$ cat config.mk
export PLATFORM = asap7
export DESIGN_NAME = lane_grant_scheduler_flat
export DESIGN_NICKNAME = d
export VERILOG_FILES = /design/src/rtl/lane_grant_if.sv /design/src/rtl/lane_grant_scheduler.sv /design/src/flat_wrapper.sv
export SDC_FILE = /design/constraint.sdc
export NUM_CORES = 1
export LEC_CHECK = 0
export ABC_AREA = 0
export ABC_CLOCK_PERIOD_IN_PS = 1615
export BUFFER_PORTS_ARGS = -buffer_cell BUFx3_ASAP7_75t_R
export CORE_ASPECT_RATIO = 0.7
export CORE_MARGIN = 1
export CORE_UTILIZATION = 65
export CORNER = TC
export CTS_CLUSTER_SIZE = 24
export DETAILED_ROUTE_END_ITERATION = 8
export HOLD_SLACK_MARGIN = 6.0
export PLACE_DENSITY_LB_ADDON = 0.12
export SYNTH_ARGS = -nofsm -noshare
export SYNTH_HDL_FRONTEND = slang
export SYNTH_SLANG_ARGS = --single-unit
export TNS_END_PERCENT = 20
$ cat constraint.sdc
# times in ps, capacitances in fF
create_clock -name clk -period 1615 [get_ports clk]
set_clock_uncertainty 20 [all_clocks]
set_input_delay 80.75 -clock clk [delete_from_list [all_inputs] [get_ports clk]]
set_output_delay 80.75 -clock clk [all_outputs]
set_load 2 [all_outputs]
$ cat src/rtl/lane_grant_if.sv
// Bus between a requester and the lane grant scheduler.
// The requester drives enable, lane requests and burst length; the scheduler returns the grant.
interface lane_grant_if #(
  parameter int unsigned LEN_W = 4
);
  logic             en;
  logic [6:0]       req;
  logic [LEN_W-1:0] burst_len;
  logic [2:0]       sel;
  logic             sel_val;
  logic [6:0]       grant;
  logic             last;

  modport master (
    output en, req, burst_len,
    input  sel, sel_val, grant, last
  );

  modport slave (
    input  en, req, burst_len,
    output sel, sel_val, grant, last
  );
endinterface

$ cat src/rtl/lane_grant_scheduler.sv
// Round-robin burst scheduler for seven lanes: grants one lane for burst_len+1 cycles,
// then rotates priority past that lane, chaining bursts back-to-back when requests remain.
module lane_grant_scheduler #(
  parameter int unsigned LEN_W = 4
) (
  input  logic        clk,
  input  logic        reset,
  lane_grant_if.slave bus
);
  localparam int unsigned LANES = 7;
  localparam int unsigned SEL_W = 3;

  typedef enum logic {IDLE, BURST} state_t;

  state_t           state, state_n;
  logic [SEL_W-1:0] ptr, ptr_n;
  logic [LEN_W-1:0] cnt, cnt_n;
  logic [SEL_W-1:0] sel_q, sel_n;
  logic             val_q, val_n;
  logic [LANES-1:0] grant_q, grant_n;
  logic             last_q, last_n;

  logic             burst_end;
  logic [SEL_W-1:0] base;
  logic [SEL_W-1:0] win;
  logic             win_found;
  logic [SEL_W-1:0] idx;
  logic             launch;

  function automatic logic [SEL_W-1:0] wrap_inc(input logic [SEL_W-1:0] p);
    return (p == SEL_W'(LANES - 1)) ? SEL_W'(0) : p + SEL_W'(1);
  endfunction

  function automatic logic [SEL_W-1:0] lane_add(input logic [SEL_W-1:0] a,
                                                input logic [SEL_W-1:0] b);
    logic [SEL_W:0] s;
    s = {1'b0, a} + {1'b0, b};
    if (s >= (SEL_W+1)'(LANES)) s = s - (SEL_W+1)'(LANES);
    return s[SEL_W-1:0];
  endfunction

  // On the final burst cycle the scan already starts past the lane just served.
  always_comb begin
    burst_end = (state == BURST) && (cnt == '0);
    base      = burst_end ? wrap_inc(sel_q) : ptr;
    win       = base;
    win_found = 1'b0;
    idx       = base;
    for (int i = 0; i < int'(LANES); i++) begin
      idx = lane_add(base, SEL_W'(i));
      if (!win_found && bus.req[idx]) begin
        win_found = 1'b1;
        win       = idx;
      end
    end
    launch = bus.en && win_found;
  end

  always_comb begin
    state_n = state;
    ptr_n   = ptr;
    cnt_n   = cnt;
    sel_n   = sel_q;
    val_n   = val_q;
    last_n  = 1'b0;
    case (state)
      IDLE: begin
        if (launch) begin
          state_n = BURST;
          sel_n   = win;
          val_n   = 1'b1;
          cnt_n   = bus.burst_len;
          last_n  = (bus.burst_len == '0);
        end else begin
          val_n   = 1'b0;
        end
      end
      BURST: begin
        if (cnt != '0) begin
          cnt_n  = cnt - LEN_W'(1);
          last_n = (cnt == LEN_W'(1));
        end else begin
          ptr_n = wrap_inc(sel_q);
          if (launch) begin
            sel_n  = win;
            val_n  = 1'b1;
            cnt_n  = bus.burst_len;
            last_n = (bus.burst_len == '0);
          end else begin
            state_n = IDLE;
            val_n   = 1'b0;
          end
        end
      end
      default: begin
        state_n = IDLE;
        val_n   = 1'b0;
      end
    endcase
    grant_n = val_n ? (LANES'(1) << sel_n) : '0;
  end

  always_ff @(posedge clk) begin
    if (reset) begin
      state   <= IDLE;
      ptr     <= '0;
      cnt     <= '0;
      sel_q   <= '0;
      val_q   <= 1'b0;
      grant_q <= '0;
      last_q  <= 1'b0;
    end else begin
      state   <= state_n;
      ptr     <= ptr_n;
      cnt     <= cnt_n;
      sel_q   <= sel_n;
      val_q   <= val_n;
      grant_q <= grant_n;
      last_q  <= last_n;
    end
  end

  assign bus.sel     = sel_q;
  assign bus.sel_val = val_q;
  assign bus.grant   = grant_q;
  assign bus.last    = last_q;
endmodule

$ cat src/flat_wrapper.sv
// flat-port wrapper written by rule: the top's interface ports become plain ports
module lane_grant_scheduler_flat 
#(
  parameter int unsigned LEN_W = 4
)
  (clk, reset, bus_en, bus_req, bus_burst_len, bus_sel, bus_sel_val, bus_grant, bus_last);
  lane_grant_if #(.LEN_W(LEN_W)) bus_i ();
  input  logic clk;
  input  logic reset;
  input wire logic [$bits(bus_i.en)-1:0] bus_en;
  input wire logic [$bits(bus_i.req)-1:0] bus_req;
  input wire logic [$bits(bus_i.burst_len)-1:0] bus_burst_len;
  output wire logic [$bits(bus_i.sel)-1:0] bus_sel;
  output wire logic [$bits(bus_i.sel_val)-1:0] bus_sel_val;
  output wire logic [$bits(bus_i.grant)-1:0] bus_grant;
  output wire logic [$bits(bus_i.last)-1:0] bus_last;
  assign bus_i.en = bus_en;
  assign bus_i.req = bus_req;
  assign bus_i.burst_len = bus_burst_len;
  assign bus_sel = bus_i.sel;
  assign bus_sel_val = bus_i.sel_val;
  assign bus_grant = bus_i.grant;
  assign bus_last = bus_i.last;
  lane_grant_scheduler #(.LEN_W(LEN_W)) u_core (.clk(clk), .reset(reset), .bus(bus_i));
endmodule
$ cat asap7_excerpts/config.mk
# Some lines of asap7/config.mk
# The design's config.mk overrides what is set with ?=.
export DONT_USE_CELLS          = *x1p*_ASAP7* *xp*_ASAP7*
export DONT_USE_CELLS          += SDF* ICG*
export IO_PLACER_H             ?= M4
export IO_PLACER_V             ?= M5
export PLACE_DENSITY ?= 0.60
export MIN_ROUTING_LAYER       ?= M2
export MIN_CLK_ROUTING_LAYER   ?= M4
export MAX_ROUTING_LAYER       ?= M7
$ cat asap7_excerpts/tech.lef
# Some lines of asap7/lef/asap7_tech_1x_201209.lef
LAYER M2
  TYPE ROUTING ;
  DIRECTION HORIZONTAL ;
  WIDTH 0.018 ;
  PITCH 0.045 0.036 ;
END M2
LAYER M3
  TYPE ROUTING ;
  DIRECTION VERTICAL ;
  PITCH 0.036 ;
  WIDTH 0.018 ;
END M3
LAYER M4
  TYPE ROUTING ;
  DIRECTION HORIZONTAL ;
  PITCH 0.048 ;
  WIDTH 0.024 ;
END M4
LAYER M5
  TYPE ROUTING ;
  DIRECTION VERTICAL ;
  PITCH 0.048 ;
  WIDTH 0.024 ;
END M5
LAYER M6
  TYPE ROUTING ;
  DIRECTION HORIZONTAL ;
  PITCH 0.064 ;
  WIDTH 0.032 ;
END M6
LAYER M7
  TYPE ROUTING ;
  DIRECTION VERTICAL ;
  PITCH 0.064 ;
  WIDTH 0.032 ;
  TYPE ROUTING ;
  DIRECTION VERTICAL ;
END M7
# Some lines of asap7/lef/asap7sc7p5t_28_R_1x_220121a.lef
SITE asap7sc7p5t
  CLASS CORE ;
  SIZE 0.054 BY 0.270 ;
END asap7sc7p5t
$ cat asap7_excerpts/setRC.tcl
# Some lines of asap7/setRC.tcl
# kohm/um and fF/um, for estimates until the routed wires are extracted.
set_layer_rc -layer M2 -resistance 4.62311E-02 -capacitance 1.84542E-01
set_layer_rc -layer M3 -resistance 3.63251E-02 -capacitance 1.53955E-01
set_layer_rc -layer M4 -resistance 2.03083E-02 -capacitance 1.89434E-01
set_layer_rc -layer M5 -resistance 1.93005E-02 -capacitance 1.71593E-01
set_layer_rc -layer M6 -resistance 1.18619E-02 -capacitance 1.76146E-01
set_layer_rc -layer M7 -resistance 1.25311E-02 -capacitance 1.47030E-01
set_wire_rc -signal -resistance 3.23151E-02 -capacitance 1.73323E-01
set_wire_rc -clock -resistance 5.13971E-02 -capacitance 1.44549E-01
$ cat asap7_excerpts/cells.lib
/* Excerpt of the cell library that the flow read, with its values unchanged. Cells: for some kinds
   of gate, the type with the most total area after synthesis of the first run. Some cells of the
   worst setup path after layout of the first run are included. Delay tables are given for some arcs
   of that path, cut to the rows and columns near its slews and loads. Of an arc's conditions, only
   those that set its delay on the path are kept. Further tables are examples, with their first few
   index points only. Units and nominal conditions, the same in each file, are given once. Other
   cells, attributes and tables are omitted. */
/* asap7/lib/NLDM/asap7sc7p5t_AO_RVT_TT_nldm_211120.lib.gz */
library (asap7sc7p5t_AO_RVT_TT_nldm_211120) {
  delay_model : table_lookup;
  capacitive_load_unit (1,ff);
  leakage_power_unit : "1pW";
  time_unit : "1ps";
  voltage_unit : "1V";
  input_threshold_pct_fall : 50;
  input_threshold_pct_rise : 50;
  nom_temperature : 25;
  nom_voltage : 0.7;
  output_threshold_pct_fall : 50;
  output_threshold_pct_rise : 50;
  slew_lower_threshold_pct_fall : 10;
  slew_lower_threshold_pct_rise : 10;
  slew_upper_threshold_pct_fall : 90;
  slew_upper_threshold_pct_rise : 90;
  operating_conditions (PVT_0P7V_25C) {
    process : 1;
    temperature : 25;
    voltage : 0.7;
  }
  lu_table_template (delay_template_7x7_x1) {
    variable_1 : input_net_transition;
    variable_2 : total_output_net_capacitance;
  }
  power_lut_template (power_template_7x7_x1) {
    variable_1 : input_transition_time;
    variable_2 : total_output_net_capacitance;
  }
  cell (AO21x1_ASAP7_75t_R) {
    area : 0.08748;
    leakage_power () {
      value : 121.333;
    }
    pin (Y) {
      direction : output;
      function : "(A1 * A2) + (B)";
      max_capacitance : 46.08;
      internal_power () {
        related_pin : "B";
        when : "(!A1 * !A2)";
        rise_power (power_template_7x7_x1) {
          index_1 ("5, 10, 20");
          index_2 ("0.72, 1.44");
          values ( \
            "0.101072, 0.105126", \
            "0.096912, 0.100737", \
            "0.092836, 0.0960597" \
          );
        }
      }
    }
    pin (A1) {
      direction : input;
      capacitance : 0.556025;
    }
    pin (A2) {
      direction : input;
      capacitance : 0.57002;
    }
    pin (B) {
      direction : input;
      capacitance : 0.570737;
    }
  }
  cell (AO31x2_ASAP7_75t_R) {
    area : 0.23328;
    pin (Y) {
      direction : output;
      function : "(A1 * A2 * A3) + (B)";
      max_capacitance : 92.16;
      timing () {
        related_pin : "A1";
        timing_sense : positive_unate;
        timing_type : combinational;
        cell_rise (delay_template_7x7_x1) {
          index_1 ("40, 80, 160");
          index_2 ("11.52, 23.04");
          values ( \
            "51.8386, 74.8576", \
            "58.573, 81.8348", \
            "67.775, 90.9724" \
          );
        }
      }
    }
    pin (A1) {
      direction : input;
      capacitance : 1.10756;
    }
    pin (A2) {
      direction : input;
      capacitance : 1.03094;
    }
    pin (A3) {
      direction : input;
      capacitance : 1.02065;
    }
    pin (B) {
      direction : input;
      capacitance : 0.911775;
    }
  }
}
/* asap7/lib/NLDM/asap7sc7p5t_INVBUF_RVT_TT_nldm_220122.lib.gz */
library (asap7sc7p5t_INVBUF_RVT_TT_nldm_211120) {
  lu_table_template (delay_template_7x7_x1) {
    variable_1 : input_net_transition;
    variable_2 : total_output_net_capacitance;
  }
  cell (INVx1_ASAP7_75t_R) {
    area : 0.04374;
    pin (Y) {
      direction : output;
      function : "!A";
      max_capacitance : 46.08;
      timing () {
        related_pin : "A";
        timing_sense : negative_unate;
        timing_type : combinational;
        cell_rise (delay_template_7x7_x1) {
          index_1 ("20, 40, 80");
          index_2 ("5.76, 11.52");
          values ( \
            "32.4575, 55.0418", \
            "39.9619, 62.513", \
            "54.3196, 77.9532" \
          );
        }
      }
    }
    pin (A) {
      direction : input;
      capacitance : 0.619928;
    }
  }
}
/* asap7/lib/NLDM/asap7sc7p5t_OA_RVT_TT_nldm_211120.lib.gz */
library (asap7sc7p5t_OA_RVT_TT_nldm_211120) {
  lu_table_template (delay_template_7x7_x1) {
    variable_1 : input_net_transition;
    variable_2 : total_output_net_capacitance;
  }
  cell (OA211x2_ASAP7_75t_R) {
    area : 0.11664;
    pin (Y) {
      direction : output;
      function : "(A1 * B * C) + (A2 * B * C)";
      max_capacitance : 92.16;
      timing () {
        related_pin : "B";
        timing_sense : positive_unate;
        timing_type : combinational;
        when : "(A1 * A2 * C)";
        cell_fall (delay_template_7x7_x1) {
          index_1 ("20, 40, 80");
          index_2 ("1.44, 2.88, 5.76");
          values ( \
            "40.1358, 44.159, 50.5925", \
            "47.7278, 51.6978, 58.1822", \
            "61.6576, 65.7377, 72.195" \
          );
        }
      }
    }
    pin (A1) {
      direction : input;
      capacitance : 0.488092;
    }
    pin (A2) {
      direction : input;
      capacitance : 0.516908;
    }
    pin (B) {
      direction : input;
      capacitance : 0.393812;
    }
    pin (C) {
      direction : input;
      capacitance : 0.404454;
    }
  }
  cell (OA21x2_ASAP7_75t_R) {
    area : 0.10206;
    leakage_power () {
      value : 177.822;
    }
    pin (Y) {
      direction : output;
      function : "(A1 * B) + (A2 * B)";
      max_capacitance : 92.16;
    }
    pin (A1) {
      direction : input;
      capacitance : 0.554684;
    }
    pin (A2) {
      direction : input;
      capacitance : 0.584891;
    }
    pin (B) {
      direction : input;
      capacitance : 0.572654;
    }
  }
}
/* asap7/lib/NLDM/asap7sc7p5t_SEQ_RVT_TT_nldm_220123.lib */
library (asap7sc7p5t_SEQ_RVT_TT_nldm_220123) {
  lu_table_template (delay_template_7x7) {
    variable_1 : input_net_transition;
    variable_2 : total_output_net_capacitance;
  }
  power_lut_template (passive_power_template_7x1) {
    variable_1 : input_transition_time;
  }
  cell (DFFHQNx1_ASAP7_75t_R) {
    area : 0.2916;
    leakage_power () {
      value : 229.737;
    }
    pin (QN) {
      direction : output;
      function : "IQN";
      max_capacitance : 46.08;
      timing () {
        related_pin : "CLK";
        timing_sense : non_unate;
        timing_type : rising_edge;
        cell_fall (delay_template_7x7) {
          index_1 ("20, 40");
          index_2 ("5.76, 11.52");
          values ( \
            "76.3841, 97.0178", \
            "82.014, 102.663" \
          );
        }
      }
    }
    pin (CLK) {
      direction : input;
      capacitance : 0.474736;
      internal_power () {
        when : "(!D * !QN)";
        fall_power (passive_power_template_7x1) {
          index_1 ("5, 10, 20");
          values ( \
            "0.573837, 0.570405, 0.564506" \
          );
        }
      }
    }
    pin (D) {
      direction : input;
      capacitance : 0.558822;
    }
    ff (IQN,IQNN) {
      clocked_on : "CLK";
      next_state : "!D";
    }
  }
}
/* asap7/lib/NLDM/asap7sc7p5t_SIMPLE_RVT_TT_nldm_211120.lib.gz */
library (asap7sc7p5t_SIMPLE_RVT_TT_nldm_211120) {
  lu_table_template (delay_template_7x7_x1) {
    variable_1 : input_net_transition;
    variable_2 : total_output_net_capacitance;
  }
  cell (AND2x2_ASAP7_75t_R) {
    area : 0.08748;
    leakage_power () {
      value : 149.786;
    }
    pin (Y) {
      direction : output;
      function : "(A * B)";
      max_capacitance : 92.16;
    }
    pin (A) {
      direction : input;
      capacitance : 0.483326;
    }
    pin (B) {
      direction : input;
      capacitance : 0.526322;
    }
  }
  cell (AND3x2_ASAP7_75t_R) {
    area : 0.10206;
    pin (Y) {
      direction : output;
      function : "(A * B * C)";
      max_capacitance : 92.16;
      timing () {
        related_pin : "C";
        timing_sense : positive_unate;
        timing_type : combinational;
        cell_rise (delay_template_7x7_x1) {
          index_1 ("20, 40");
          index_2 ("1.44, 2.88");
          values ( \
            "31.2282, 35.4503", \
            "34.4081, 38.6783" \
          );
        }
      }
    }
    pin (A) {
      direction : input;
      capacitance : 0.590458;
    }
    pin (B) {
      direction : input;
      capacitance : 0.550805;
    }
    pin (C) {
      direction : input;
      capacitance : 0.584114;
    }
  }
  cell (NAND2x1_ASAP7_75t_R) {
    area : 0.08748;
    leakage_power () {
      value : 91.2355;
    }
    pin (Y) {
      direction : output;
      function : "(!A) + (!B)";
      max_capacitance : 46.08;
    }
    pin (A) {
      direction : input;
      capacitance : 0.990183;
    }
    pin (B) {
      direction : input;
      capacitance : 0.990331;
    }
  }
  cell (OR4x2_ASAP7_75t_R) {
    area : 0.11664;
    pin (Y) {
      direction : output;
      function : "(A) + (B) + (C) + (D)";
      max_capacitance : 92.16;
      timing () {
        related_pin : "D";
        timing_sense : positive_unate;
        timing_type : combinational;
        cell_fall (delay_template_7x7_x1) {
          index_1 ("20, 40, 80, 160");
          index_2 ("1.44, 2.88, 5.76");
          values ( \
            "48.3462, 53.0483, 60.4721", \
            "51.7087, 56.423, 63.8221", \
            "57.3003, 62.1038, 69.6292", \
            "65.2709, 70.2597, 78.069" \
          );
        }
      }
    }
    pin (A) {
      direction : input;
      capacitance : 0.594252;
    }
    pin (B) {
      direction : input;
      capacitance : 0.551577;
    }
    pin (C) {
      direction : input;
      capacitance : 0.548324;
    }
    pin (D) {
      direction : input;
      capacitance : 0.565738;
    }
  }
}
# After elaboration in Yosys (flattened, before gate mapping)
# Cells that the tools add are included.
# totals
word_cells,112
ramBits,0
out_inout_bits,12
romBits,0
mem_count,0
input_bits,14
latch_bits,0
register_bits,20
# op_classes
reduce_logical,19
n_mux,51
div_mod_pow,0
shifts,1
n_addsub,15
n_lt_le_gt_ge,14
n_eq_ne,2
n_mul,0
n_bitwise,3
# op_table
op,n
3-bit 2-to-1 mux,18
"3-bit by 4-bit less-than comparator with 1-bit output, second input constant",7
"4-bit by 3-bit >= comparator with 1-bit output, second input constant",6
1-bit binary-select mux with 3-bit select,7
"3-bit subtractor, second input constant",7
1-bit 2-to-1 mux,19
"3-bit by 3-bit adder with 4-bit output, second input constant",3
"3-bit by 2-bit adder with 4-bit output, second input constant",2
1-bit logical AND,8
4-bit logical NOT,2
4-bit 2-to-1 mux,2
4-bit case mux with 2 select lines,1
"1-bit by 3-bit left shift with 7-bit output, first input constant",1
1-bit logical NOT,6
1-bit case mux with 2 select lines,3
3-bit case mux with 2 select lines,1
"3-bit by 1-bit adder with 4-bit output, second input constant",1
"4-bit by 1-bit == test with 1-bit output, second input constant",1
4-bit nonzero test,1
"4-bit by 1-bit subtractor with 4-bit output, second input constant",1
"3-bit by 1-bit adder with 3-bit output, second input constant",1
"3-bit == test, second input constant",1
"3-bit >= comparator, second input constant",1
1-bit NOT,3
2 further kinds,2

# Logic depth before layout (Yosys ltp)
# Gate-level depths: netlist of the first run.
# depth
ltp_word,32
ltp_mapped,15
ltp_nobuf,12

# Least setup slack after synthesis of the first run
# No wires, ideal clock.
# synth_path
path_kind,register -> register
from,register u_core.cnt[2]
to,"register u_core.grant_q[4], in the netlist u_core.bus.grant[4]"
stages_incl_launch_ff,14
slack_ps,1072.0
t_arrival_ps,502.9
path_cell_list,DFFHQNx1 -> NAND2x1 -> OR5x2 -> AND2x4 -> BUFx6f -> OR3x1 -> NAND2x2 -> AOI221x1 -> OR4x2 -> OA21x2 -> OA211x2 -> AO32x1 -> AOI211x1 -> AND3x2
# synth_via
elab_chain_len,32
elab_cells_between_ends,81
cone_classes,add/sub (13); order compare (7); shift (1); mux (42); bitwise (1); reduce/logical (17)
# synth_rtl
item,line_no,text
from (decl),lane_grant_scheduler.sv:17,"logic [LEN_W-1:0] cnt, cnt_n;"
from (signal assigned),lane_grant_scheduler.sv:115,cnt <= cnt_n;
branches (longest 32 deep; another with 3-bit by 1-bit adder with 4-bit output),-,
to (signal assigned),lane_grant_scheduler.sv:118,grant_q <= grant_n;
to (decl),lane_grant_scheduler.sv:20,"logic [LANES-1:0] grant_q, grant_n;"
# Several ways; the timed one is not identified. The select of a mux whose other input is x is not followed.
# A chain may end at the register's enable or synchronous reset.

# Final worst setup path of the first run
# layout_path
from,register u_core.state
to,"register u_core.grant_q[6], in the netlist u_core.bus.grant[6]"
# layout_via
elab_chain_len,31
elab_cells_between_ends,80
cone_classes,add/sub (13); order compare (7); shift (1); mux (42); bitwise (2); reduce/logical (15)
# layout_rtl
item,line_no,text
from (decl),lane_grant_scheduler.sv:15,"state_t state, state_n;"
from (signal assigned),lane_grant_scheduler.sv:113,state <= state_n;
branches (longest 31 deep; another with 3-bit by 1-bit adder with 4-bit output),-,
# Several ways; the timed one is not identified. The select of a mux whose other input is x is not followed.

# The excerpt's cells in the synthesized netlist of the first run
# synth_cell_usage
cell_type,n,total_area_um2
DFFHQNx1,20,5.832
AO21x1,31,2.712
AND2x2,27,2.362
NAND2x1,26,2.274
OA21x2,15,1.531
AO31x2,6,1.400
OA211x2,10,1.166
INVx1,23,1.006
AND3x2,3,0.306
OR4x2,1,0.117
other types (31),146,16.767
all cells,308,35.473

# Cell delays on the worst setup path of the routed design of the first run
# Loads are pin plus wire capacitance. Wire resistance can move a delay away from a plain table lookup.
# layout_launch
path_kind,register -> register
launch_clock_arrival_ps,47.2
# layout_path_arcs
cell_type,arc,edges,wire_delay_in_ps,in_slew_ps,output_load_fF,cell_delay_ps,t_out_ps
DFFHQNx1,CLK -> QN,rise -> fall,0.0,35.2,8.05,88.6,135.9
INVx1,A -> Y,fall -> rise,0.6,70.6,7.18,56.4,192.8
AND3x1,A -> Y,rise -> rise,0.9,76.8,3.71,50.7,244.4
AO31x2,A1 -> Y,rise -> rise,0.2,40.1,19.70,65.3,310.0
AND2x2,B -> Y,rise -> rise,6.6,99.7,2.19,40.0,356.6
AO32x1,A3 -> Y,rise -> rise,0.1,17.3,1.61,29.8,386.5
AOI221x1,C -> Y,rise -> fall,0.1,22.2,1.89,21.9,408.5
OR4x2,D -> Y,fall -> fall,0.2,51.6,4.68,62.5,471.2
OA21x2,A1 -> Y,fall -> fall,0.4,30.4,10.12,46.0,517.7
OA211x2,B -> Y,fall -> fall,0.3,43.1,0.61,46.5,564.6
AO32x1,A1 -> Y,fall -> fall,0.0,12.6,2.72,36.8,601.4
AOI211x1,B -> Y,fall -> rise,0.4,25.9,2.03,25.8,627.6
AND3x2,C -> Y,rise -> rise,0.2,36.8,0.70,31.7,659.4
# layout_path_end
t_arrival_ps,659.5
t_required_ps,1632.7
slack_ps,973.2

==> results of run 1 <==
-- sequential cells by signal, summed over array words and instances (netlist names) --
name	count
u_core.cnt	4
u_core.bus.sel	3
u_core.bus.grant	7
u_core.state	1
u_core.ptr	3
u_core.bus.last	1
u_core.bus.sel_val	1
-- power by group through the flow --
stage                     Sequential, mW  Clock, mW  Combinational (mW)
final                             0.0192    0.00700              0.0678
after global routing              0.0193    0.00752              0.0703
after CTS                         0.0192    0.00711              0.0671
after detailed placement          0.0198          0              0.0669
after global placement            0.0198          0              0.0668
after floorplan                   0.0190          0              0.0610
-- final cells by class --
cell class / count / area [sq um]
inverter: 25 / 1.123
clock buffer: 3 / 0.2187
multi-input combinational: 245 / 27.05
timing repair buffer: 25 / 2.187
fill: 279 / 14.52
tap: 44 / 1.283
clock inverter: 1 / 0.07290
sequential: 20 / 5.832
-- worst paths after layout --
path	from	endpoint	slack [ps]	depth (start not counted)
worst max-delay path	u_core.state$_SDFF_PP0_	u_core.bus.grant[6]$_SDFF_PP0_	973	12
worst min-delay path	reset	u_core.bus.last$_SDFF_PP0_	19	2
worst max register to register	u_core.state$_SDFF_PP0_	u_core.bus.grant[6]$_SDFF_PP0_	973	12
worst min register to register	u_core.cnt[0]$_SDFF_PP0_	u_core.bus.last$_SDFF_PP0_	54	2
-- worst max-delay path: cells and delay by family (launching register included) --
family | cells | cell delay (ps)
compound gates | 7 | 272
buf+inv | 1 | 56
flops | 1 | 89
simple gates | 4 | 185
-- layer usage --
metal / part of all wire / vias up / track usage
M5: 0.026 / 0 / 0.02062
M3: 0.44 / 304 / 0.1806
M6: 0 / 0 / 0
M7: 0 / - / 0
M1: - / 1173 / -
M2: 0.37 / 1610 / 0.2806
M4: 0.16 / 23 / 0.03674
-- metrics by stage --
| step | total power, mW | hold WS (ps) | std cells | setup slack (ps) | util |
|---|---|---|---|---|---|
| 2_1_floorplan | 0.08004 | 52.14 | 308 | 1072 | - |
| 3_3_place_gp | 0.08660 | 57.52 | 359 | 992.5 | 0.7167 |
| 3_5_place_dp | 0.08674 | 59.57 | 359 | 982.5 | 0.7167 |
| 4_1_cts | 0.09336 | 20.38 | 363 | 983.1 | 0.7223 |
| 5_1_grt | 0.09711 | 18.86 | 363 | 959.2 | 0.7223 |
| 6_report | 0.09398 | 19.38 | 363 | 973.2 | 0.7223 |
-- cell families after synthesis --
family / Yosys count
and+or+nand+nor: 130
AOI/OAI and AO/OA: 112
buffers and inverters: 43
DFF: 20
xor gates and xnor gates: 3
-- cell usage after synthesis (all sizes together), types with 7 or more instances --
cell type  count  share of area
BUF           18          0.042
AND4          10          0.029
OR3           15          0.037
OA31           7          0.043
NAND2         29          0.076
OAI21          8          0.026
INV           25          0.032
OA211         10          0.033
DFFHQN        20           0.16
OA21          15          0.043
AO21          31          0.076
AND3          25          0.063
OR4           10          0.029
AND2          28          0.071
==> out/results.ini, run 1 <==
[yosys]
syn_nets=322
yosys.area_share.adder=0
synth_area_sq_um=35.47
syn_inst=308
synthDistinctLibCells=41
async_flop_share=0
synth_compound_area_frac=0.4053
yosys.area_share.simple=0.3436
ys_warn_count=1
syn_avg_cell_area_sq_um=0.1152
ys_seq_area_frac=0.1644
synth_seq_cells=20
synthXorXnorAreaFrac=0.01356
synth_comb_area_leader=compound AO/OA/AOI/OAI gates
synth_top_flop_cell=DFFHQNx1

[routing]
first_pass_iters=6
routedWlPerCell_um=2.102
dr_wl_m4_um=125
drtIter0Drc=105
wl_um=763
drc=0
avgViaCountPerCell=8.567
routed-wl-m3_um=334
wl_m2_um=283
routed-via-count=3110
antenna_left=0

[critical_path]
crit_arrival_ps=659
cpMaxStageDelayCell=DFFHQNx1
path_max_fanout=26
slowest_delay_ps=89
critPathKind=reg -> reg
cp-start-kind=flop
cp_common_cell=AO32x1
crit_chain=INVx1 -> AND3x1 -> AO31x2 -> AND2x2 -> AO32x1 -> AOI221x1 -> OR4x2 -> OA21x2 -> OA211x2 -> AO32x1 -> AOI211x1 -> AND3x2
endpoint_kind=flop
worst-endpoint-required_ps=1633

[placement]
port-buffer-count=25
placed_area_sq_um=37.47
hpwl_um=579.8
place_congestion=0.5834

[power_and_ir_drop]
seqPwrFrac=0.204
irDropWorstVdd_mv=0.9788
power_switching_mw=0.04436
p_leak_nw=31.47
p_per_area_nw_per_um2=2489
power_frac_comb=0.721
p_int_mw=0.04959
p_sw_frac=0.4720
clockPowerShare=0.074

[clock_tree]
clock_latency_ps=49
cts_buffers=3
cts_tree=built
cts_hold_buffers=0
path_clk_slew_ps=39
numClockSinks=20
h-tree-depth=1
clock_path_buffers=2
root_buffer=BUFx2
cts-resized-gates=0
post-cts-setup-buffers=0

[sta]
drv_slew=0
relSlewSlack=0.6386
rsz0062_at_grt=false
fin_setup_tns_ps=0
tightest_slew_ps=115.6
finalCriticalPeriod_ps=641.8
hold_viol=0
setup_viol=0
finalCritPeriodShare=0.3974
fmax_mhz=1558

[die]
io_pins=26
num_rows=22
die_y_um=8.180
start_util=0.6785
die-area_sq_um=88.58
core-area_sq_um=52.28
die_width_um=10.83

[finish]
n_antenna_cell=0
area.growth.synth_to_final_pct=6.453
drive_gt1_frac=0.3668
nets=334
fin_area_sq_um=37.76
layout_commonest_cell=AO21x1
layout_common_cells=AO21x1, AND2x2, NAND2x1

[grt]
grt_pass1_wl_um=1223
grtUsageTotal=0.1058
grt.overflow.total=0
grt_max_degree=28
grt_pass1_vias=2600

[status]
status=finished, final reports clean

[min_path]
worst_hold_path_type=in -> reg

[job]
drv_cap=0

No activity file was read; power rests on OpenSTA's default activity.
==> run 2: changes to the inputs <==
--- a/config.mk
+++ b/config.mk
@@ -5,12 +5,12 @@
 export SDC_FILE = /design/constraint.sdc
 export NUM_CORES = 1
 export LEC_CHECK = 0
-export ABC_AREA = 0
-export ABC_CLOCK_PERIOD_IN_PS = 1615
+export ABC_AREA = 1
+export ABC_CLOCK_PERIOD_IN_PS = 605
 export BUFFER_PORTS_ARGS = -buffer_cell BUFx3_ASAP7_75t_R
 export CORE_ASPECT_RATIO = 0.7
 export CORE_MARGIN = 1
-export CORE_UTILIZATION = 65
+export CORE_UTILIZATION = 62
 export CORNER = TC
 export CTS_CLUSTER_SIZE = 24
 export DETAILED_ROUTE_END_ITERATION = 8
==> constraint.sdc (replaced) <==
# times in ps, capacitances in fF
create_clock -name clk -period 605 [get_ports clk]
set_clock_uncertainty 20 [all_clocks]
set_input_delay 30.25 -clock clk [delete_from_list [all_inputs] [get_ports clk]]
set_output_delay 30.25 -clock clk [all_outputs]
set_load 2 [all_outputs]
==> out/results.ini, run 2 <==
[routing]
routed-via-count=4075
routedWlPerCell_um=1.905
wl_um=1105
drc=0
antenna_left=0
first_pass_iters=4
avgViaCountPerCell=7.026
drtIter0Drc=65

[clock_tree]
clock_path_buffers=2
root_buffer=BUFx2
numClockSinks=20
clock_latency_ps=49
h-tree-depth=1
path_clk_slew_ps=36
cts_tree=built
cts_buffers=3

[sta]
fin_setup_tns_ps=0
drv_slew=0
whs_ps=12.58
setup_viol=0
relSlewSlack=0.6825
finalCriticalPeriod_ps=587.1
finalCritPeriodShare=0.9704
tightest_slew_ps=101.6
fin_ws_ps=17.92
fmax_mhz=1703
hold_viol=0

[yosys]
syn_inst=438
synth_top_flop_cell=DFFHQNx1
async_flop_share=0
synth_area_sq_um=46.69
ys_top_cells_by_count=NOR2x1, NAND2x1, INVx1
synth_seq_cells=20
synthTopCellsByArea=NOR2x1, NAND2x1, DFFHQNx1, AOI21x1, OAI21x1
synth_top_area_cell=NOR2x1
synthDistinctLibCells=27
yosysTopAreaCellShare=0.1424
syn_nets=452
syn_avg_cell_area_sq_um=0.1066
ys_seq_area_frac=0.1249
ys_warn_count=1
synth.most_common_cell=NOR2x1

[die]
die_width_um=12.37
die_y_um=9.260
start_util=0.6448
die-area_sq_um=114.6
num_rows=26
core-area_sq_um=72.40
io_pins=26

[grt]
grtUsageTotal=0.1108
grt.overflow.total=0
m4_usage=0.05567
grtUsagem3=0.1832
grt_pass1_vias=3510
grt_pass1_wl_um=1653
grt_busiest_layer=M2
grt_max_degree=13
grt.m2_usage=0.2869

[status]
status=finished, final reports clean

[critical_path]
r2r_end=u_core.bus.grant[6]$_SDFF_PP0_
timing.rr.start=u_core.cnt[3]$_SDFF_PP0_
crit_arrival_ps=605
cp_common_cell=NAND2x2
cpMaxStageDelayCell=DFFHQNx1
worst-endpoint-required_ps=623
critPathKind=reg -> reg
cp-start-kind=flop
path_max_fanout=7
r2r_cells=22
slowest_delay_ps=67
crit_chain=NAND2x2 -> INVx2 -> NAND2x2 -> OAI21x1 -> NAND2x2 -> BUFx3 -> NAND2x2 -> NAND2x2 -> NOR2x2 -> NAND2x1 -> AND3x1 -> INVx1 -> AOI21x1 -> BUFx3 -> NAND3x2 -> NAND2x1 -> NOR2x1 -> NOR2x1 -> NOR2x1 -> OAI21x1 -> NAND2x1 -> NOR2x1
rrSetupSlack_ps=18
critPathTopFamily=simple AND/OR/NAND/NOR gates
crit_buf_inv=4
endpoint_kind=flop

[placement]
place_ws_ps=-3.929
port-buffer-count=25
place_congestion=0.6203
hpwl_um=860.1

[finish]
drive_gt1_frac=0.3087
nets=543
layout_common_cells=BUFx3, NOR2x1, NAND2x1
area.growth.synth_to_final_pct=22.30
n_antenna_cell=0
layout_commonest_cell=BUFx3
largest_reg_flops=7

[power_and_ir_drop]
p_leak_nw=48.64
power.total_mw=0.4492
irDropWorstVdd_mv=2.779
p_per_area_nw_per_um2=7867

[job]
drv_cap=0

[min_path]
hold_end=u_core.cnt[2]$_SDFF_PP0_
min_from=bus_burst_len[2]
holdPathStages=4
worst_hold_path_type=in -> reg

==> run 2: cell types whose count changed in the layout (fill, tap and decap cells not counted), sizes merged, moves of 9 or more <==
cell,delta
OR4,-9
INV,+44
BUF,+69
AOI21,+39
OR3,-13
AND4,-10
NAND3,+20
OAI21,+34
AO21,-11
AND2,-24
NOR2,+77
NAND2,+54
AND3,-21
==> run 2: worst max-delay path by stage <==
| stage | startpoint | to | slack (ps) | cells past startpoint |
|---|---|---|---|---|
| 2_1_floorplan | u_core.cnt[2]$_SDFF_PP0_ | u_core.bus.grant[0]$_SDFF_PP0_ | 9 | 20 |
| 3_3_place_gp | u_core.cnt[0]$_SDFF_PP0_ | u_core.bus.grant[4]$_SDFF_PP0_ | 4 | 19 |
| 3_5_place_dp | u_core.cnt[0]$_SDFF_PP0_ | u_core.bus.grant[4]$_SDFF_PP0_ | -4 | 19 |
| 4_1_cts | u_core.cnt[0]$_SDFF_PP0_ | u_core.bus.grant[4]$_SDFF_PP0_ | -2 | 21 |
| 5_1_grt | u_core.cnt[2]$_SDFF_PP0_ | u_core.bus.grant[1]$_SDFF_PP0_ | -7 | 22 |
| 6_report | u_core.cnt[3]$_SDFF_PP0_ | u_core.bus.grant[6]$_SDFF_PP0_ | 18 | 22 |
==> run 2: what timing repair did <==
action,4_1_cts,5_1_grt
endpoints found under the hold margin,13,0
setup buffers,2,31
pin swaps,1,14
hold buffers,10,0
endpoints found under the setup margin,7,14
gates resized for setup,1,16
cloned,0,1
==> run 2: final cells by class <==
type,instances,area [sq um]
fillers,357,15.31
inverters,69,3.164
clock buffers,3,0.2187
repair buffers,94,8.194
flip-flops and latches,20,5.847
multi-input cells,341,38.08
clock inverters,1,0.07290
well taps,52,1.516
==> run 2: stage by stage <==
step,util,instances,area [sq um]
2_1_floorplan,-,438,46.69
3_3_place_gp,0.7167,532,51.89
3_5_place_dp,0.7167,532,51.89
4_1_cts,0.7350,548,53.22
5_1_grt,0.7886,580,57.10
6_report,0.7886,580,57.10
==> run 2: logic make-up after synthesis <==
logic type,after synthesis,synth area share
simple gates,206,0.4585
xor+xnor,6,0.02061
compound gates,128,0.3111
buf+inv,78,0.08495
flops,20,0.1249
==> run 2: layer usage <==
| layer | wire length, um | vias to the layer above |
|---|---|---|
| M7 | 0 | - |
| M6 | 0 | 0 |
| M5 | 22 | 4 |
| M4 | 193 | 39 |
| M3 | 483 | 314 |
| M2 | 404 | 2130 |
| M1 | - | 1588 |
==> run 2: worst register-to-register path: stages, from the launching register on <==
cell      delay, ps
DFFHQNx1         67
NAND2x2          33
INVx2            17
NAND2x2          24
OAI21x1          19
NAND2x2          28
BUFx3            29
NAND2x2          17
NAND2x2          28
NOR2x2           27
NAND2x1          19
AND3x1           33
INVx1            13
AOI21x1          28
BUFx3            30
NAND3x2          20
NAND2x1          21
NOR2x1           16
NOR2x1           14
NOR2x1           14
OAI21x1          26
NAND2x1          20
NOR2x1           13
==> run 2: power breakdown <==
part | internal [mW] | switching, mW
registers | 0.0477 | 0.00433
logic | 0.135 | 0.243
clock network | 0.00584 | 0.0130
total | 0.189 | 0.260
==> run 3: changes to the inputs <==
--- a/config.mk
+++ b/config.mk
@@ -8,10 +8,12 @@
 export ABC_AREA = 1
 export ABC_CLOCK_PERIOD_IN_PS = 605
 export BUFFER_PORTS_ARGS = -buffer_cell BUFx3_ASAP7_75t_R
+export CAP_MARGIN = 20
 export CORE_ASPECT_RATIO = 0.7
 export CORE_MARGIN = 1
-export CORE_UTILIZATION = 62
+export CORE_UTILIZATION = 63
 export CORNER = TC
+export CTS_BUF_LIST = BUFx8_ASAP7_75t_R
 export CTS_CLUSTER_SIZE = 24
 export DETAILED_ROUTE_END_ITERATION = 8
 export HOLD_SLACK_MARGIN = 6.0
==> out/results.ini, run 3 (same netlist as run 2, synthesis figures left out) <==
[status]
status=finished, final reports clean

[placement]
placed_area_sq_um=51.57
place_ws_ps=-1.444
hpwl_um=865
place_congestion=0.5997
port-buffer-count=25

[routing]
first_pass_iters=2
wl_m2_um=427
antenna_left=0
drc=0
routed-via-count=3975
avgViaCountPerCell=7.035
drtIter0Drc=68
routed-wl-m3_um=452
routedWlPerCell_um=1.865
wl_um=1054
dr_wl_m4_um=159
routed.top_layer=M5

[grt]
grt_pass1_vias=3412
grt_pass1_wl_um=1651
grt.overflow.total=0
grt_max_degree=13
grtUsageTotal=0.1116

[die]
num_rows=26
core-area_sq_um=72.03
start_util=0.6482
io_pins=26
die-area_sq_um=113.1
die_width_um=12.29
die_y_um=9.202

[finish]
area.growth.synth_to_final_pct=19.43
layout_commonest_cell=NOR2x1
regArea_sq_um=5.847
n_fill_cell=384
n_antenna_cell=0
layout_common_cells=NOR2x1, NAND2x1, BUFx3
fin_area_sq_um=55.75
multi_input_area_sq_um=37.66
largest_reg_flops=7
nets=528
drive_gt1_frac=0.2749

[clock_tree]
clock_latency_ps=45
h-tree-depth=1
clock_path_buffers=2
root_buffer=BUFx8
path_clk_slew_ps=16
numClockSinks=20
cts_buffers=3
cts_tree=built

[sta]
fmax_mhz=1711
relSlewSlack=0.6903
tightest_slew_ps=99.09
hold_viol=0
fin_setup_tns_ps=0
setup_viol=0
whs_ps=7.580
fin_ws_ps=20.38
finalCritPeriodShare=0.9663
finalCriticalPeriod_ps=584.6
drv_slew=0

[critical_path]
endpoint_kind=flop
cpMaxStageDelayCell=DFFHQNx1
crit_buf_inv=3
worst-endpoint-required_ps=625
critPathKind=reg -> reg
crit_chain=NAND2x2 -> NOR3x1 -> NAND2x1 -> NAND2x2 -> BUFx3 -> NOR2x1 -> NOR2x1 -> NAND2x1 -> OAI21x1 -> OAI21x1 -> NOR3x1 -> BUFx3 -> NAND3x2 -> NOR2x1 -> INVx1 -> OAI21x1 -> AOI21x1 -> OAI21x1 -> NAND2x1 -> NOR2x1
rrSetupSlack_ps=20
cp-start-kind=flop
r2r_end=u_core.bus.grant[2]$_SDFF_PP0_
slowest_delay_ps=62
critPathTopFamily=simple AND/OR/NAND/NOR gates
r2r_cells=20
timing.rr.start=u_core.cnt[3]$_SDFF_PP0_
crit_arrival_ps=605
path_max_fanout=7

[job]
drv_cap=0

[power_and_ir_drop]
irDropWorstVdd_mv=3.026
p_per_area_nw_per_um2=7951
p_leak_nw=47.39
power.total_mw=0.4433

[min_path]
hold_end=u_core.cnt[1]$_SDFF_PP0_
worst_hold_path_type=in -> reg
holdPathStages=4
min_from=bus_burst_len[1]

==> run 3: changes by cell type in the layout (fill, tap and decap cells not counted), sizes merged <==
cell and delta:
BUF -15
==> run 3: timing repair <==
item | CTS | global route
endpoints found under the hold margin | 11 | 0
hold buffers | 7 | 0
gates cloned | 0 | 1
pin swaps | 0 | 10
endpoints found under the setup margin | 5 | 11
setup buffers | 2 | 22
resized for setup | 3 | 7
==> run 3: metal layers <==
metal  global-route usage  up-vias
M1                      -     1559
M2                 0.3124     2090
M3                 0.1863      305
M4                0.03300       21
M5                0.01207        0
M6                      0        0
M7                      0        -
==> run 3: worst max-delay path by stage <==
stage,start,endpoint,cells past startpoint
after global routing,u_core.cnt[2]$_SDFF_PP0_,u_core.bus.grant[2]$_SDFF_PP0_,20
after CTS,u_core.cnt[0]$_SDFF_PP0_,u_core.bus.grant[2]$_SDFF_PP0_,21
final,u_core.cnt[3]$_SDFF_PP0_,u_core.bus.grant[2]$_SDFF_PP0_,20
after floorplan,u_core.cnt[2]$_SDFF_PP0_,u_core.bus.grant[0]$_SDFF_PP0_,20
after global placement,u_core.bus.sel[0]$_SDFF_PP0_,u_core.bus.grant[6]$_SDFF_PP0_,19
after detailed placement,u_core.cnt[0]$_SDFF_PP0_,u_core.bus.grant[2]$_SDFF_PP0_,19
==> run 3: layout make-up <==
cell class	instances	area share
sequential	20	0.1049
clock buffer	3	0.009414
tap	52	0.02720
clock inverter	1	0.001308
timing repair buffer	79	0.1253
multi-input combinational	341	0.6755
inverter	69	0.05649
==> run 3: worst reg2reg max path: stages, from the launching register on <==
cell,delay [ps]
DFFHQNx1,62
NAND2x2,27
NOR3x1,33
NAND2x1,35
NAND2x2,25
BUFx3,28
NOR2x1,19
NOR2x1,28
NAND2x1,28
OAI21x1,16
OAI21x1,38
NOR3x1,41
BUFx3,30
NAND3x2,25
NOR2x1,25
INVx1,17
OAI21x1,14
AOI21x1,15
OAI21x1,15
NAND2x1,24
NOR2x1,13
==> run 3: where the power goes <==
| part | leakage [nW] | internal [mW] | switching, mW |
|---|---|---|---|
| registers | 4.52 | 0.0483 | 0.00454 |
| clock network | 0.793 | 0.0176 | 0.0134 |
| logic | 42.1 | 0.124 | 0.236 |
| total | 47.4 | 0.190 | 0.254 |
==> run 3: through the flow <==
stage                     utilization  std cells
after global placement         0.7160        529
after global routing           0.7741        565
after detailed placement       0.7160        529
final                          0.7741        565
after floorplan                     -        438
after CTS                      0.7372        542
